===== config.mk =====
export PLATFORM = asap7
export DESIGN_NAME = mod_voice_allocator
export DESIGN_NICKNAME = d
export VERILOG_FILES = /design/src/rtl/pkg_midi.sv /design/src/rtl/mod_midi_msg_parser.sv /design/src/rtl/mod_voice_allocator.sv
export SDC_FILE = /design/constraint.sdc
export NUM_CORES = 1
export LEC_CHECK = 0
export CAP_MARGIN = 20
export CORE_MARGIN = 0.5
export CORE_UTILIZATION = 64
export CORNER = BC
export DETAILED_ROUTE_END_ITERATION = 16
export DONT_BUFFER_PORTS = 1
export GPL_TIMING_DRIVEN = 1
export PLACE_DENSITY_LB_ADDON = 0.12
export RECOVER_POWER = 50
export SLEW_MARGIN = 10
export SYNTH_ARGS = -nofsm -noshare
export SYNTH_HDL_FRONTEND = slang
export SYNTH_SLANG_ARGS = --single-unit

===== constraint.sdc =====
# times in ps, capacitances in fF
create_clock -name i_clk -period 450 [get_ports i_clk]
set_clock_uncertainty 20 [all_clocks]
set_input_delay 45 -clock i_clk [delete_from_list [all_inputs] [get_ports i_clk]]
set_output_delay 45 -clock i_clk [all_outputs]
set_load 2 [all_outputs]

===== src/rtl/pkg_midi.sv =====
// Shared MIDI constants and message/voice types for the voice allocator slice.
package pkg_midi;

  localparam logic [3:0] NOTE_OFF   = 4'h8;
  localparam logic [3:0] NOTE_ON    = 4'h9;
  localparam logic [3:0] CC         = 4'hB;
  localparam logic [6:0] CC_SUSTAIN = 7'd64;
  localparam logic [6:0] CC_ALL_OFF = 7'd123;

  typedef struct packed {
    logic [3:0] msg_type;
    logic [6:0] d1;
    logic [6:0] d2;
  } midi_msg_t;

  typedef struct packed {
    logic       gate;
    logic [6:0] note;
    logic [6:0] vel;
  } voice_t;

endpackage


===== src/rtl/mod_midi_msg_parser.sv =====
// MIDI byte-stream parser with running status for one channel; emits a complete
// channel-voice message as a 1-cycle strobe in the same cycle as its last data byte.
module mod_midi_msg_parser
  import pkg_midi::*;
#(
  parameter logic [3:0] MIDI_CHANNEL = 4'd0
) (
  input  logic      i_clk,
  input  logic      i_rst,
  input  logic [7:0] i_midi_byte,
  input  logic      i_midi_valid,
  output midi_msg_t o_msg,
  output logic      o_msg_valid
);

  typedef enum logic [1:0] {StIdle, StData1, StData2, StSkip} state_e;

  state_e     state_q, state_d;
  logic [3:0] type_q, type_d;
  logic [6:0] d1_q, d1_d;
  logic       accept;

  always_comb begin
    state_d     = state_q;
    type_d      = type_q;
    d1_d        = d1_q;
    o_msg_valid = 1'b0;
    o_msg       = '{msg_type: type_q, d1: d1_q, d2: i_midi_byte[6:0]};
    accept      = (i_midi_byte[3:0] == MIDI_CHANNEL) &&
                  (i_midi_byte[7:4] inside {NOTE_OFF, NOTE_ON, CC});
    // Real-time bytes (F8-FF) pass through without touching any state.
    if (i_midi_valid && (i_midi_byte[7:3] != 5'b11111)) begin
      if (i_midi_byte[7:4] == 4'hF) begin
        type_d  = 4'h0;
        state_d = StIdle;
      end else if (i_midi_byte[7]) begin
        type_d  = i_midi_byte[7:4];
        state_d = accept ? StData1 : StSkip;
      end else begin
        case (state_q)
          StData1: begin
            d1_d    = i_midi_byte[6:0];
            state_d = StData2;
          end
          StData2: begin
            o_msg_valid = 1'b1;
            state_d     = StData1;
          end
          default: ;
        endcase
      end
    end
  end

  always_ff @(posedge i_clk or posedge i_rst) begin
    if (i_rst) begin
      state_q <= StIdle;
      type_q  <= 4'h0;
      d1_q    <= 7'd0;
    end else begin
      state_q <= state_d;
      type_q  <= type_d;
      d1_q    <= d1_d;
    end
  end

endmodule


===== src/rtl/mod_voice_allocator.sv =====
// Polyphonic voice allocator: free-voice search, same-note retrigger, oldest-voice steal.
// Optional sustain pedal (CC64) enabled by defining FPGAUDIO_SUSTAIN_PEDAL_EN.
module mod_voice_allocator
  import pkg_midi::*;
#(
  parameter int unsigned NUM_VOICES   = 4,
  parameter logic [3:0]  MIDI_CHANNEL = 4'd0
) (
  input  logic                              i_clk,
  input  logic                              i_rst,
  input  logic [7:0]                        i_midi_byte,
  input  logic                              i_midi_valid,
  output logic [NUM_VOICES-1:0]             o_voice_gate,
  output logic [NUM_VOICES-1:0][6:0]        o_voice_note,
  output logic [NUM_VOICES-1:0][6:0]        o_voice_vel,
  output logic                              o_voice_update,
  output logic [$clog2(NUM_VOICES+1)-1:0]   o_active_count
);

  localparam int unsigned IdxW = $clog2(NUM_VOICES);
  localparam int unsigned CntW = $clog2(NUM_VOICES + 1);
  localparam logic [IdxW-1:0] AgeMax = IdxW'(NUM_VOICES - 1);

  midi_msg_t msg;
  logic      msg_valid;

  mod_midi_msg_parser #(
    .MIDI_CHANNEL (MIDI_CHANNEL)
  ) u_parser (
    .i_clk        (i_clk),
    .i_rst        (i_rst),
    .i_midi_byte  (i_midi_byte),
    .i_midi_valid (i_midi_valid),
    .o_msg        (msg),
    .o_msg_valid  (msg_valid)
  );

  voice_t [NUM_VOICES-1:0] voice_q, voice_d;
  logic [NUM_VOICES-1:0][IdxW-1:0] age_q, age_d;
  logic            update_q;
  logic [CntW-1:0] active_q, active_d;

  logic            is_on, is_off, is_all_off;
  logic            hit_found, free_found;
  logic [IdxW-1:0] hit_idx, free_idx, old_idx, chosen, old_age;

`ifdef FPGAUDIO_SUSTAIN_PEDAL_EN
  logic                  pedal_q, pedal_d;
  logic [NUM_VOICES-1:0] sus_q, sus_d;
`endif

  always_comb begin
    is_on      = (msg.msg_type == NOTE_ON) && (msg.d2 != 7'd0);
    is_off     = (msg.msg_type == NOTE_OFF) || ((msg.msg_type == NOTE_ON) && (msg.d2 == 7'd0));
    is_all_off = (msg.msg_type == CC) && (msg.d1 == CC_ALL_OFF);

    // Descending scans so the lowest qualifying index wins; >= gives age ties to low index.
    hit_found  = 1'b0;
    free_found = 1'b0;
    hit_idx    = '0;
    free_idx   = '0;
    old_idx    = '0;
    old_age    = '0;
    for (int i = NUM_VOICES - 1; i >= 0; i--) begin
      if (voice_q[i].gate && (voice_q[i].note == msg.d1)) begin
        hit_found = 1'b1;
        hit_idx   = IdxW'(i);
      end
      if (!voice_q[i].gate) begin
        free_found = 1'b1;
        free_idx   = IdxW'(i);
      end
      if (age_q[i] >= old_age) begin
        old_age = age_q[i];
        old_idx = IdxW'(i);
      end
    end
    chosen = hit_found ? hit_idx : (free_found ? free_idx : old_idx);
  end

  always_comb begin
    voice_d = voice_q;
    age_d   = age_q;
`ifdef FPGAUDIO_SUSTAIN_PEDAL_EN
    pedal_d = pedal_q;
    sus_d   = sus_q;
`endif
    if (msg_valid) begin
      if (is_on) begin
        for (int i = 0; i < NUM_VOICES; i++) begin
          if (voice_q[i].gate && (IdxW'(i) != chosen) && (age_q[i] != AgeMax)) begin
            age_d[i] = age_q[i] + 1'b1;
          end
        end
        voice_d[chosen] = '{gate: 1'b1, note: msg.d1, vel: msg.d2};
        age_d[chosen]   = '0;
`ifdef FPGAUDIO_SUSTAIN_PEDAL_EN
        sus_d[chosen]   = 1'b0;
`endif
      end else if (is_off) begin
        if (hit_found) begin
`ifdef FPGAUDIO_SUSTAIN_PEDAL_EN
          if (pedal_q) sus_d[hit_idx] = 1'b1;
          else         voice_d[hit_idx].gate = 1'b0;
`else
          voice_d[hit_idx].gate = 1'b0;
`endif
        end
      end else if (is_all_off) begin
        for (int i = 0; i < NUM_VOICES; i++) voice_d[i].gate = 1'b0;
`ifdef FPGAUDIO_SUSTAIN_PEDAL_EN
        pedal_d = 1'b0;
        sus_d   = '0;
`endif
      end
`ifdef FPGAUDIO_SUSTAIN_PEDAL_EN
      else if ((msg.msg_type == CC) && (msg.d1 == CC_SUSTAIN)) begin
        pedal_d = msg.d2[6];
        if (pedal_q && !msg.d2[6]) begin
          for (int i = 0; i < NUM_VOICES; i++) begin
            if (sus_q[i]) voice_d[i].gate = 1'b0;
          end
          sus_d = '0;
        end
      end
`endif
    end

    active_d = '0;
    for (int i = 0; i < NUM_VOICES; i++) active_d = active_d + CntW'(voice_d[i].gate);
  end

  always_ff @(posedge i_clk or posedge i_rst) begin
    if (i_rst) begin
      voice_q  <= '0;
      age_q    <= '0;
      update_q <= 1'b0;
      active_q <= '0;
    end else begin
      voice_q  <= voice_d;
      age_q    <= age_d;
      update_q <= (voice_d != voice_q);
      active_q <= active_d;
    end
  end

`ifdef FPGAUDIO_SUSTAIN_PEDAL_EN
  always_ff @(posedge i_clk or posedge i_rst) begin
    if (i_rst) begin
      pedal_q <= 1'b0;
      sus_q   <= '0;
    end else begin
      pedal_q <= pedal_d;
      sus_q   <= sus_d;
    end
  end
`endif

  always_comb begin
    for (int i = 0; i < NUM_VOICES; i++) begin
      o_voice_gate[i] = voice_q[i].gate;
      o_voice_note[i] = voice_q[i].note;
      o_voice_vel[i]  = voice_q[i].vel;
    end
  end

  assign o_voice_update = update_q;
  assign o_active_count = active_q;

endmodule

Word level (Yosys, flattened, before mapping):

Index checks and enable logic that the tools add are counted.

* $add $sub $neg: 7
* equality and inequality tests: 23
* bitwise operators: 4
* reductions and logical operators: 31
* mux-type cells: 68
* order comparisons: 7

Operators with widths (number)
* 60-bit 2-to-1 mux: 3
* 60-bit bitwise mux: 2
* 15-bit demux with 2-bit select: 2
* 2-bit 2-to-1 mux: 30
* 60-bit != test: 1
* 14-bit 2-to-1 mux: 4
* 15-bit 2-to-1 mux: 2
* 4-bit equality test (second input constant): 7
* 7-bit equality test: 4
* 1-bit 2-to-1 mux: 21
* 1-bit logical AND: 19
* 2-bit by 1-bit adder with 2-bit output (second input constant): 4
* 8-bit bitwise AND: 1
* 4-bit 2-to-1 mux: 2
* 2-bit != test (second input constant): 4
* 8-bit inverter: 1
* 7-bit equality test (second input constant): 1
* 7-bit logical NOT: 1
* 7-bit nonzero test: 1
* 2-bit >= comparator: 3
* 2-bit by 3-bit < comparator with 1-bit output (second input constant): 2
* 2-bit AND reduction: 3
* 5-bit != test (second input constant): 1
* 2-bit demux with 2-bit select: 1
* other kinds (16): 20

* output and inout port bits: 64
* register bits after elaboration: 85

Logic depth before layout (Yosys ltp):

Gate-level depths: netlist (run 1).

* depth in word-level cells: 18
* depth in mapped cells: 13
* depth with buffers taken out: 11

By module:

A second synthesis (run 1) with hierarchy kept.

* cell total of the unflattened synthesis: 580
* area, all modules: 78.061 µm²

Modules (own cells, without submodules)
* mod_voice_allocator: area each 67.491 µm², instances 1, cells each 500
* mod_midi_msg_parser: area each 10.570 µm², instances 1, cells each 80

Worst setup path before layout (run 1):

OpenSTA, ideal clock, no wires.

* path type: register -> register
* start: register age_q[3] in the netlist's numbering
* end: register active_q[1] (netlist: o_active_count[1])
* arrival: 324.9 ps
* period minus slack after synthesis: 359.6 ps
* buffers on the path: 1
* required time: 415.3 ps
* stages on the path, launching flop included: 12
* library setup time: 14.7 ps
* setup slack: 90.4 ps
* cells stage by stage: DFFASRHQNx1 > BUFx3 > NAND3x1 > AO21x1 > AO31x2 > AND4x1 > OAI21x1 > NAND3x1 > OA21x2 > FAx1 > AND2x2 > XOR2x2

* cells in the longest elaborated chain, start to end: 16

RTL lines
* start, declared: RTL line mod_voice_allocator.sv:39 `logic [NUM_VOICES-1:0][IdxW-1:0] age_q, age_d;`
* start signal, assigned: RTL line mod_voice_allocator.sv:141 `age_q <= age_d;`
* 2-bit >= comparator: RTL line mod_voice_allocator.sv:73 `if (age_q[i] >= old_age) begin`
* 2-bit 2-to-1 mux: RTL line mod_voice_allocator.sv:73
* 2-bit >= comparator: RTL line mod_voice_allocator.sv:73
* 2-bit 2-to-1 mux *: RTL line mod_voice_allocator.sv:73
* 2-bit 2-to-1 mux * (2 in series): RTL line mod_voice_allocator.sv:78 `chosen = hit_found ? hit_idx : (free_found ? free_idx : old_idx);`
* 2-bit by 3-bit < comparator with 1-bit output (not written as such) / 2-bit by 1-bit >= comparator with 1-bit output (equally long branches): RTL line mod_voice_allocator.sv:95 `voice_d[chosen] = '{gate: 1'b1, note: msg.d1, vel: msg.d2};`
* 1-bit logical AND (not written as such): RTL line mod_voice_allocator.sv:95
* 15-bit 2-to-1 mux (not written as such): RTL line mod_voice_allocator.sv:95
* 15-bit demux with 2-bit select *: RTL line mod_voice_allocator.sv:95
* 60-bit bitwise mux *: RTL line mod_voice_allocator.sv:95
* 60-bit 2-to-1 mux *: RTL line mod_voice_allocator.sv:89 `if (is_on) begin`
* 60-bit 2-to-1 mux *: RTL line mod_voice_allocator.sv:88 `if (msg_valid) begin`
* 1-bit by 1-bit adder with 2-bit output: RTL line mod_voice_allocator.sv:130 `for (int i = 0; i < NUM_VOICES; i++) active_d = active_d + CntW'(voice_d[i].gate);`
* 2-bit by 1-bit adder with 3-bit output: RTL line mod_voice_allocator.sv:130
* 3-bit by 1-bit adder with 3-bit output *: RTL line mod_voice_allocator.sv:130
* via active_d[1]: RTL line mod_voice_allocator.sv:41 `logic [CntW-1:0] active_q, active_d;`
* end signal, assigned: RTL line mod_voice_allocator.sv:143 `active_q <= active_d;`
* end, declared: RTL line mod_voice_allocator.sv:41

Mark *: on every way through the listed nets, which the timed path passes. The rest lies on a longest branch.
A chain may end at the register's enable or synchronous reset.

Worst setup path after layout (run 1):

* start: register u_parser.d1_q[3]
* end: register active_q[1] (netlist: o_active_count[1])

* cells in the longest elaborated chain, start to end: 18

RTL lines
* start, declared: RTL line mod_midi_msg_parser.sv:20 `logic [6:0] d1_q, d1_d;`
* start signal, assigned: RTL line mod_midi_msg_parser.sv:59 `d1_q <= 7'd0;`
* start signal, assigned: RTL line mod_midi_msg_parser.sv:63 `d1_q <= d1_d;`
* 7-bit equality test: RTL line mod_voice_allocator.sv:65 `if (voice_q[i].gate && (voice_q[i].note == msg.d1)) begin`
* 1-bit logical AND: RTL line mod_voice_allocator.sv:65
* 2-bit 2-to-1 mux (4 in series): RTL line mod_voice_allocator.sv:65
* 2-bit by 3-bit < comparator with 1-bit output (not written as such) / 2-bit by 1-bit >= comparator with 1-bit output (equally long branches): RTL line mod_voice_allocator.sv:106 `voice_d[hit_idx].gate = 1'b0;`
* 1-bit logical AND (not written as such): RTL line mod_voice_allocator.sv:106
* 15-bit 2-to-1 mux (not written as such): RTL line mod_voice_allocator.sv:106
* 15-bit demux with 2-bit select: RTL line mod_voice_allocator.sv:106
* 60-bit bitwise mux: RTL line mod_voice_allocator.sv:106
* 60-bit 2-to-1 mux: RTL line mod_voice_allocator.sv:101 `if (hit_found) begin`
* 1-bit 2-to-1 mux: RTL line mod_voice_allocator.sv:100 `end else if (is_off) begin`
* 60-bit 2-to-1 mux *: RTL line mod_voice_allocator.sv:89
* 60-bit 2-to-1 mux *: RTL line mod_voice_allocator.sv:88
* 1-bit by 1-bit adder with 2-bit output: RTL line mod_voice_allocator.sv:130
* 2-bit by 1-bit adder with 3-bit output: RTL line mod_voice_allocator.sv:130
* 3-bit by 1-bit adder with 3-bit output *: RTL line mod_voice_allocator.sv:130
* via active_d[1]: RTL line mod_voice_allocator.sv:41

Marked as above.

==> qor.txt, run 1 <==
critical hold path startpoint -> i_midi_byte[7]
Resize count post-CTS -> 0
RR Endpoint -> o_active_count[1]$_DFF_PP0_
share of power burned in combinational logic -> 0.387
Synth area leaders -> DFFASRHQNx1 (41%), OA21x2 (9.2%), XOR2x2 (5.5%), INVx1 (5.4%), NAND2x1 (4.7%)
P_leak -> 0.0487 uW
critical-path cell list -> XOR2x2, OR4x1, OR4x1, AOI21x1, OAI21x1, NAND3x1, OA21x2, FAx1, AND2x2, XOR2x2
Final Setup Violations -> 0
CP max stage delay -> 76 ps
Core Region -> 119 sq um
# clock sinks -> 85
post-DR wirelength/cell -> 2.37 um
row cnt -> 40
PwrDens -> 9260 nW/um^2
CTS Root Cell -> BUFx4
RD Place Congestion -> 0.625
WP data arrival -> 421 ps
Routed WL -> 1760 um
WHS Path Cells -> 3
Initial DRT Pass Iterations -> 4
R2R Setup Slk -> 43 ps
postcts setup bufs -> 0
vias in the first global route -> 5,044
dpl hpwl -> 1270 um
reg2reg path depth -> 10
crit share post-route -> 0.904
Seq/Total Area, Yosys -> 0.408
violations in the final reports -> max-capacitance violations, max-slew violations
Final Hold Fails -> 0
Crit Path Max Fanout -> 9
H-tree levels -> 3
Clk pwr share -> 0.205
Synth Flop Type -> DFFASRHQNx1
P_sw -> 301 uW
outcome -> complete, but fails checks
top cell type's share of synthesized area -> 0.408
Final #Nets -> 671
Die Y -> 12.1 um
vias per cell -> 7.69
RSZ-0062 raised after global routing -> no
#FFs+latches synth -> 85
Worst Hold End -> u_parser.state_q[1]$_DFFE_PP0P_
VDD IR-drop max -> 4.41 mV
Internal -> 492 uW
routed via count -> 5,710
Die Area -> 146 sq um
kind of critical path -> reg2reg
sequential share of power -> 0.408
first-pass GRT wire length -> 2730 um
Layout area overhead -> 8.61%
share of cells above drive strength 1 -> 0.290
GR Overflow Total -> 0
crit start category -> flop
Avg Cell Area, Syn -> 0.139 sq um
DRT iter0 DRCs -> 94
slowest stage cell, crit path -> DFFASRHQNx1
Post-DRT Antenna Nets -> 0
max cap viols -> 1
Netlist cell types -> 46
maximum clock path buffer count -> 2
synthesized instance count -> 566
Synth area leader -> DFFASRHQNx1
Antenna Diode Count -> 0
total CTS buffers -> 9
Final Max Slew Viols -> 53
Cell Area, Synth -> 78.9 sq um
input/output buffers -> 0
largest net degree at the start of global routing -> 53
Total Power -> 794 uW
clock latency on the worst-skew pair -> 48 ps
Max Fclk -> 2.46 GHz
ys async rst share -> 1.00
Starting Density -> 0.663
Data required, critical path -> 465 ps
Least-Margin Pin Slew -> 336 ps
endpoint class of the critical path -> flop
Synthesis Warnings -> 1
setup TNS -> 0 ps
CTS Hold Bufs -> 21
minimum clock period -> 407 ps
FF-to-FF Start -> u_parser.d1_q[3]$_DFFE_PP0P_
chip width -> 12.1 um
aggregate global-route resource usage -> 0.149
Min-Delay Path Class -> in2reg
sw frac -> 0.380
Ports -> 75
Rel. slew slack -> -0.0491
CTS clk-pin slew, worst paths -> 19 ps
CTS tree -> done
detailed-route DRC error count -> 0
-- synth_stat cells, types with 2 or more instances --
| cell type | n |
|---|---|
| OR3x1 | 39 |
| OA211x2 | 3 |
| INVx1 | 98 |
| AO21x1 | 20 |
| OA31x2 | 2 |
| XOR2x2 | 27 |
| BUFx3 | 9 |
| AOI22x1 | 4 |
| AND5x1 | 2 |
| OAI21x1 | 9 |
| OR2x2 | 10 |
| OAI22x1 | 2 |
| AO221x1 | 3 |
| NOR2x1 | 8 |
| NAND2x1 | 42 |
| DFFASRHQNx1 | 85 |
| AOI21x1 | 12 |
| AO22x1 | 9 |
| AO222x2 | 2 |
| AND2x2 | 9 |
| OR5x1 | 4 |
| AND4x1 | 11 |
| NAND3x1 | 3 |
| OA21x2 | 71 |
| BUFx2 | 18 |
| OR4x1 | 11 |
| XNOR2x1 | 13 |
| AND3x1 | 8 |
| NOR2x2 | 3 |
| BUFx6f | 6 |
| XNOR2x2 | 7 |
| NAND2x2 | 2 |
-- worst max path at each step --
stage	startpoint	end	slack (ps)	cells after the start
finish	u_parser.d1_q[3]$_DFFE_PP0P_	o_active_count[1]$_DFF_PP0_	43	10
global route	u_parser.d1_q[3]$_DFFE_PP0P_	o_active_count[1]$_DFF_PP0_	39	10
CTS	u_parser.d1_q[3]$_DFFE_PP0P_	o_active_count[1]$_DFF_PP0_	51	10
detailed placement	u_parser.d1_q[3]$_DFFE_PP0P_	o_active_count[1]$_DFF_PP0_	55	10
global placement	u_parser.d1_q[3]$_DFFE_PP0P_	o_active_count[1]$_DFF_PP0_	62	10
floorplan	age_q[3]$_DFFE_PP0P_	o_active_count[1]$_DFF_PP0_	90	11
-- power groups by stage --
stage	Combinational, uW	Clock (uW)	Sequential (uW)
global route	318	171	326
detailed placement	297	0	329
floorplan	319	0	297
finish	307	163	324
global placement	294	0	328
CTS	304	163	323
-- flip-flops by register name, indices dropped and copies added, names as in the netlist --
name	cells
u_parser.type_q	4
o_active_count	3
u_parser.d1_q	7
o_voice_gate	4
o_voice_vel	28
o_voice_note	28
u_parser.state_q	2
o_voice_update	1
age_q	8
-- stage by stage --
step                 util  cells  setup WS (ps)  hold WS, ps  area, sq um
global route        0.720    743           38.8        0.261         85.7
floorplan               -    650           90.4         28.5         82.6
CTS                 0.717    738           50.8       0.0317         85.4
finish              0.720    743           43.2         3.52         85.7
global placement    0.692    702           62.0         30.1         82.3
detailed placement  0.692    702           55.1         31.3         82.3
-- cell usage in the layout (no fill, tap or decap), types with 4 or more instances in the layout --
cell and n:
AOI21x1 12, AOI22x1 4, OR3x1 39, OR5x1 4, BUFx4 9, AND4x1 11, OR4x1 11, DFFASRHQNx1 85
INVx1 98, AND2x2 9, BUFx2 31, TIEHIx1 85, XNOR2x1 13, NOR2x1 8, AND3x1 8, OA21x2 71
BUFx3 5, AO21x1 20, XNOR2x2 7, XOR2x2 27, NAND2x1 42, AO22x1 9, OAI21x1 9, OR2x2 10
-- worst max-delay path, delay by kind of cell, from the launching register on --
kind,cells,cell delay (ps)
flip-flops,1,76
AO/OA/AOI/OAI,3,59
XOR/XNOR,2,60
AND/OR/NAND/NOR,4,122
adder cells (fa/ha/maj),1,50
-- final cells by class --
class,instances,area [sq um]
multi-input combinational,348,39.2
fill,625,33.3
sequential,85,32.2
inverter,98,4.29
tie,85,3.72
timing repair buffer,32,2.41
tap,80,2.33
clock buffer,14,1.39
clock inverter,1,0.0875
-- metal layers --
layer / vias up / GRT usage / routed length (um)
M7: - / 0 / 0
M5: 0 / 0.0458 / 67
M1: 1955 / - / -
M2: 3111 / 0.355 / 566
M3: 563 / 0.299 / 874
M4: 81 / 0.0354 / 256
M6: 0 / 0 / 0
-- cell families (layout without fill, tap and decap cells) --
logic type,Yosys count,count (layout),synth area share
AO/OA/AOI/OAI,144,144,0.205
XOR/XNOR,47,47,0.0979
adder cells (fa/ha/maj),1,1,0.00259
buffers and inverters,132,145,0.0935
flip-flops,85,85,0.408
other,1,85,0.000554
AND/OR/NAND/NOR,156,156,0.192
Note: power is estimated with default switching activity, not from simulation.
==> run 2, diff against run 1 <==
--- a/config.mk
+++ b/config.mk
@@ -6,6 +6,7 @@
 export NUM_CORES = 1
 export LEC_CHECK = 0
 export CAP_MARGIN = 20
+export CORE_ASPECT_RATIO = 1.2
 export CORE_MARGIN = 0.5
 export CORE_UTILIZATION = 64
 export CORNER = BC
==> qor.txt, run 2 (synthesis gave the netlist of run 1 again) <==
Starting Density -> 0.661 (-0.00195)
share of cells above drive strength 1 -> 0.293 (+0.00320)
Min-Delay Path Class -> in2reg
first-pass GRT wire length -> 2760 um (+0.92%)
P_leak -> 0.0489 uW (+0.37%)
Ports -> 75 (unchanged)
slowest stage cell, crit path -> DFFASRHQNx1
Max Fclk -> 2.37 GHz (-3.4%)
VDD IR-drop max -> 3.29 mV (-25%)
critical-path cell list -> XNOR2x1, AND4x1, AND5x2, NOR2x2, AO21x2, OR2x2, OA21x2, FAx1, AND2x2, XOR2x2
Initial DRT Pass Iterations -> 4 (unchanged)
outcome -> finished, final reports clean
WP data arrival -> 438 ps (+17 ps)
Least-Margin Pin Slew -> 246 ps (-89.3 ps)
post-DR wirelength/cell -> 2.38 um (about the same)
detailed-route DRC error count -> 0 (unchanged)
Die Area -> 147 sq um (about the same)
DP Cell Count -> 709 (+1.0%)
Final #Nets -> 673 (+0.30%)
CTS tree -> done
crit share post-route -> 0.936 (+0.0318)
routed via count -> 5,750 (+0.70%)
Antenna Diode Count -> 0 (unchanged)
vias in the first global route -> 5,106 (+1.2%)
setup ws final -> 28.9 ps (-14.3 ps)
vias per cell -> 7.63 (-0.77%)
WHS Path Cells -> 3 (unchanged)
maximum clock path buffer count -> 2 (unchanged)
Final Setup Violations -> 0 (unchanged)
R2R Setup Slk -> 29 ps (-14 ps)
Resize count post-CTS -> 0 (unchanged)
endpoint class of the critical path -> flop
Final Hold Fails -> 0 (unchanged)
input/output buffers -> 0 (unchanged)
Core Region -> 119 sq um (+0.29%)
# clock sinks -> 85 (unchanged)
Layout area overhead -> 9.83%
Data required, critical path -> 467 ps (+3 ps)
commonest non-fill, non-tap cell in the layout -> INVx1
postcts setup bufs -> 0 (unchanged)
final std cells w/o fill -> 754 (+1.5%)
CP max stage delay -> 78 ps (+2 ps)
minimum clock period -> 421 ps (+14.3 ps)
max cap viols -> 0 (-1)
most frequent cells in the layout -> INVx1 (98), DFFASRHQNx1 (85), TIEHIx1 (85)
M3 wire len -> 919 um (+5.1%)
Post-DRT Antenna Nets -> 0 (unchanged)
Routed WL -> 1790 um (+1.5%)
setup TNS -> 0 ps (unchanged)
reg2reg path depth -> 10 (unchanged)
GR Overflow Total -> 0 (unchanged)
Rel. slew slack -> 0.230 (+0.279)
Crit Path Max Fanout -> 14 (+5)
aggregate global-route resource usage -> 0.152 (+0.00315)
kind of critical path -> reg2reg
CTS Root Cell -> BUFx4
row cnt -> 44 (+10%)
RD Place Congestion -> 0.661 (+5.7%)
H-tree levels -> 3 (unchanged)
fin util -> 0.726 (+0.00595)
dpl cell area -> 82.6 sq um (+0.25%)
clock latency on the worst-skew pair -> 51 ps (+2 ps)
Layout Cell Area excl Fill -> 86.6 sq um (+1.1%)
M2 WL -> 543 um (-4.1%)
PwrDens -> 9310 nW/um^2 (+0.53%)
chip width -> 11.1 um (-8.0%)
DRT iter0 DRCs -> 154 (+64%)
dpl hpwl -> 1280 um (+1.1%)
M4 routed WL -> 244 um (-4.7%)
CTS clk-pin slew, worst paths -> 23 ps (+4 ps)
crit start category -> flop
total CTS buffers -> 9 (unchanged)
largest net degree at the start of global routing -> 48 (-9.4%)
Final Max Slew Viols -> 0 (-100%)
Die Y -> 13.2 um (+8.8%)
fillers -> 625 (unchanged)
RSZ-0062 raised after global routing -> no
Placement Setup Slack -> 41.6 ps (-13.6 ps)
[run 2: through the flow]
stage / hold slack [ps] / total power [uW]
finish: 1.75 / 807
global route: 1.48 / 828
CTS: 1.09 / 803
detailed placement: 30.3 / 625
global placement: 30.0 / 619
floorplan: 28.5 / 616
[run 2: where the power goes]
group	total (uW)	internal, uW	switching, uW
clock	174	60.0	114
sequential	325	263	62.1
combinational	307	159	148
[run 2: area by class of cell]
cell class	instances	area, sq um	share of cell area
sequential	85	32.2	0.372
multi-input combinational	348	39.2	0.453
tie	85	3.72	0.0429
tap	88	2.57	0.0296
timing repair buffer	34	2.60	0.0300
inverter	98	4.29	0.0495
clock inverter	7	1.09	0.0126
clock buffer	9	0.919	0.0106
[run 2: worst max-delay path: cells and delay by family, from the launching register on]
family          cells  cell delay (ps)
fa+ha+maj           1               48
xor+xnor            2               48
simple gates        5              144
compound gates      2               58
flops               1               78
[run 2: worst paths after layout]
path / start / end
worst max-delay path: u_parser.d1_q[1]$_DFFE_PP0P_ / o_active_count[1]$_DFF_PP0_
worst min-delay path: i_midi_byte[6] / u_parser.state_q[0]$_DFFE_PP0P_
worst max register to register: u_parser.d1_q[1]$_DFFE_PP0P_ / o_active_count[1]$_DFF_PP0_
worst min register to register: u_parser.state_q[1]$_DFFE_PP0P_ / u_parser.state_q[0]$_DFFE_PP0P_
max in group asynchronous: i_rst / o_voice_vel[8]$_DFF_PP0_
min in group asynchronous: i_rst / o_voice_note[21]$_DFF_PP0_
[run 2: what timing repair did]
action,4_1_cts,5_1_grt
setup endpoints to repair,0,0
hold buffers,28,1
endpoints found under the hold margin,79,1
[run 2: per-layer routing]
metal / vias up / part of all wire / global-route usage
M7: - / 0 / 0
M3: 561 / 0.51 / 0.314
M2: 3135 / 0.30 / 0.344
M5: 0 / 0.047 / 0.0462
M1: 1960 / - / -
M6: 0 / 0 / 0
M4: 94 / 0.14 / 0.0397
==> run 3, diff against run 2 <==
--- a/config.mk
+++ b/config.mk
@@ -18,4 +18,6 @@
 export SLEW_MARGIN = 10
 export SYNTH_ARGS = -nofsm -noshare
 export SYNTH_HDL_FRONTEND = slang
+export SYNTH_HIERARCHICAL = 1
+export SYNTH_MINIMUM_KEEP_SIZE = 0
 export SYNTH_SLANG_ARGS = --single-unit
==> qor.txt, run 3 <==
outcome -> complete, but fails checks
violations in the final reports -> max-capacitance violations, max-slew violations
minimum clock period -> 408 ps (-12.9 ps)
Seq/Total Area, Yosys -> 0.413 (+0.00435)
Synthesis Warnings -> 33 (+32)
Max Fclk -> 2.45 GHz (+3.2%)
ys async rst share -> 1.00 (unchanged)
Largest delay share family, worst path -> simple AND/OR/NAND/NOR gates
Data required, critical path -> 473 ps (+6 ps)
row cnt -> 44 (unchanged)
VDD IR-drop max -> 3.61 mV (+10%)
dpl cell area -> 81.1 sq um (-1.8%)
crit share post-route -> 0.907 (-0.0286)
Crit Path Max Fanout -> 37 (+23)
Routed WL -> 1730 um (-3.6%)
Post-DRT Antenna Nets -> 0 (unchanged)
critical-path cell list -> INVx1, XOR2x2, AND4x1, AND4x1, AO221x1, OAI21x1, AND2x4, AO33x2, OR4x1, OR4x1, OR4x1
Netlist cell types -> 43 (-6.5%)
Starting Density -> 0.658 (-0.00343)
endpoint class of the critical path -> flop
Final #Nets -> 673 (unchanged)
synthesized instance count -> 580 (+2.5%)
M2 WL -> 530 um (-2.4%)
aggregate global-route resource usage -> 0.150 (-0.00219)
first-pass GRT wire length -> 2650 um (-4.0%)
RD Place Congestion -> 0.598 (-9.6%)
slowest stage cell, crit path -> DFFASRHQNx1
PwrDens -> 12,400 nW/um^2 (+33%)
setup TNS -> 0 ps (unchanged)
Antenna Diode Count -> 0 (unchanged)
clock latency on the worst-skew pair -> 49 ps (-2 ps)
commonest non-fill, non-tap cell in the layout -> INVx1
fillers -> 631 (+0.96%)
Min-Delay Path Class -> in2reg
input/output buffers -> 0 (unchanged)
Core Region -> 119 sq um (-0.54%)
Final Setup Violations -> 0 (unchanged)
share of cells above drive strength 1 -> 0.233 (-0.0597)
Layout Cell Area excl Fill -> 84.6 sq um (-2.4%)
Final Hold Fails -> 0 (unchanged)
Synth Flop Type -> DFFASRHQNx1
crit start category -> flop
post-DR wirelength/cell -> 2.29 um (-3.4%)
# clock sinks -> 85 (unchanged)
Synth area leaders -> DFFASRHQNx1 (41%), AO21x1 (7.7%), INVx1 (5.8%), XOR2x2 (5.3%), NOR2x1 (4.6%)
CTS tree -> done
P_leak -> 0.0471 uW (-3.6%)
Crit path top cell by count -> OR4x1
WP data arrival -> 431 ps (-7 ps)
CTS clk-pin slew, worst paths -> 18 ps (-5 ps)
routed via count -> 5,557 (-3.4%)
largest net degree at the start of global routing -> 73 (+52%)
dpl hpwl -> 1200 um (-6.7%)
Avg Cell Area, Syn -> 0.135 sq um (-3.4%)
count leader, synth -> INVx1
Final Max Slew Viols -> 73 (+73)
total CTS buffers -> 9 (unchanged)
CTS Root Cell -> BUFx4
commonest cells in the netlist -> INVx1 (104), DFFASRHQNx1 (85), AO21x1 (69), NOR2x1 (41), AND2x2 (37)
Rel. slew slack -> -0.528 (-0.758)
Die Y -> 13.1 um (-0.49%)
M3 wire len -> 914 um (-0.54%)
H-tree levels -> 3 (unchanged)
hold slack -> 3.79 ps (+2.05 ps)
vias in the first global route -> 5,116 (+0.20%)
kind of critical path -> reg2reg
RSZ-0062 raised after global routing -> no
Buffers & Inverters on Critical Path -> 1 (+1)
#FFs+latches synth -> 85 (unchanged)
Synth area leader -> DFFASRHQNx1
Die Area -> 145 sq um (-0.98%)
maximum clock path buffer count -> 2 (unchanged)
M4 routed WL -> 210 um (-14%)
Ports -> 75 (unchanged)
detailed-route DRC error count -> 0 (unchanged)
Initial DRT Pass Iterations -> 4 (unchanged)
CP max stage delay -> 46 ps (-32 ps)
max cap viols -> 1 (+1)
Layout area overhead -> 8.35%
Least-Margin Pin Slew -> 489 ps (+242 ps)
DRT iter0 DRCs -> 148 (-3.9%)
chip width -> 11.1 um (-0.48%)
Cell Area, Synth -> 78.1 sq um (-1.1%)
top cell type's share of synthesized area -> 0.413 (+0.00435)
GR Overflow Total -> 0 (unchanged)
most frequent cells in the layout -> INVx1 (104), DFFASRHQNx1 (85), TIEHIx1 (85)
vias per cell -> 7.38 (-3.2%)
## run 3: changes by cell type in the layout (fill, tap and decap cells not counted), moves of 6 or more
cell     change
AND2x2      +28
AO21x1      +49
AO32x1       +6
INVx1        +6
NAND2x1     -23
NOR2x1      +33
OA21x2      -53
OAI21x1      -7
OR3x1       -23
XNOR2x1      -9
## run 3: cell families after synthesis
family / Yosys count / synth area share
buffers and inverters: 144 / 0.103
adder cells (fa/ha/maj): 2 / 0.00430
other: 2 / 0.00112
XOR/XNOR: 38 / 0.0788
AND/OR/NAND/NOR: 166 / 0.200
AO/OA/AOI/OAI: 143 / 0.200
flip-flops: 85 / 0.413
## run 3: stage by stage
step           worst slack [ps]  instances   util  power, uW
6_report                   41.8        753  0.713       1050
3_5_place_dp               56.5        714  0.683        850
5_1_grt                    39.8        753  0.713       1080
4_1_cts                    52.5        752  0.712       1050
2_1_floorplan               112        663      -        835
3_3_place_gp               62.4        714  0.683        844
## run 3: layer usage
layer / GRT usage / share of wire
M7: 0 / 0
M6: 0 / 0
M5: 0.0435 / 0.042
M4: 0.0344 / 0.12
M3: 0.324 / 0.53
M2: 0.327 / 0.31
## run 3: worst reg2reg max path: stages (launching register included)
cell	delay (ps)
DFFASRHQNx1	46
INVx1	34
XOR2x2	36
AND4x1	29
AND4x1	29
AO221x1	27
OAI21x1	17
AND2x4	34
AO33x2	55
OR4x1	27
OR4x1	27
OR4x1	23
## run 3: layout make-up
cell class	instances	area, sq um	area share
Timing Repair Buffer	27	2.01	0.0238
Multi-Input combinational cell	349	37.7	0.446
Clock buffer	15	1.78	0.0210
Sequential cell	85	32.2	0.381
Tie cell	85	3.72	0.0440
Inverter	104	4.55	0.0538
Tap cell	88	2.57	0.0303
## run 3: report_power, final
| group | internal (uW) | switching (uW) |
|---|---|---|
| registers | 327 | 72.0 |
| clock network | 95.9 | 91.8 |
| logic | 229 | 232 |
## run 3: final timing paths
path | endpoint | cells past startpoint | startpoint | slack [ps]
min in group asynchronous | u_parser/d1_q[3]$_DFFE_PP0P_ | 4 | i_rst | 8
min | u_parser/state_q[0]$_DFFE_PP0P_ | 3 | i_midi_valid | 4
max reg2reg | o_voice_update$_DFF_PP0_ | 11 | u_parser/d1_q[4]$_DFFE_PP0P_ | 42
max in group asynchronous | o_voice_vel[20]$_DFF_PP0_ | 1 | i_rst | 251
max | o_voice_update$_DFF_PP0_ | 11 | u_parser/d1_q[4]$_DFFE_PP0P_ | 42
min reg2reg | age_q[1]$_DFFE_PP0P_ | 1 | age_q[1]$_DFFE_PP0P_ | 29
## run 3: what timing repair did
action	CTS	global route
hold endpoints to repair	53	1
setup buffers	0	0
setup endpoints to repair	0	0
gates resized for setup	0	0
hold buffers	23	1
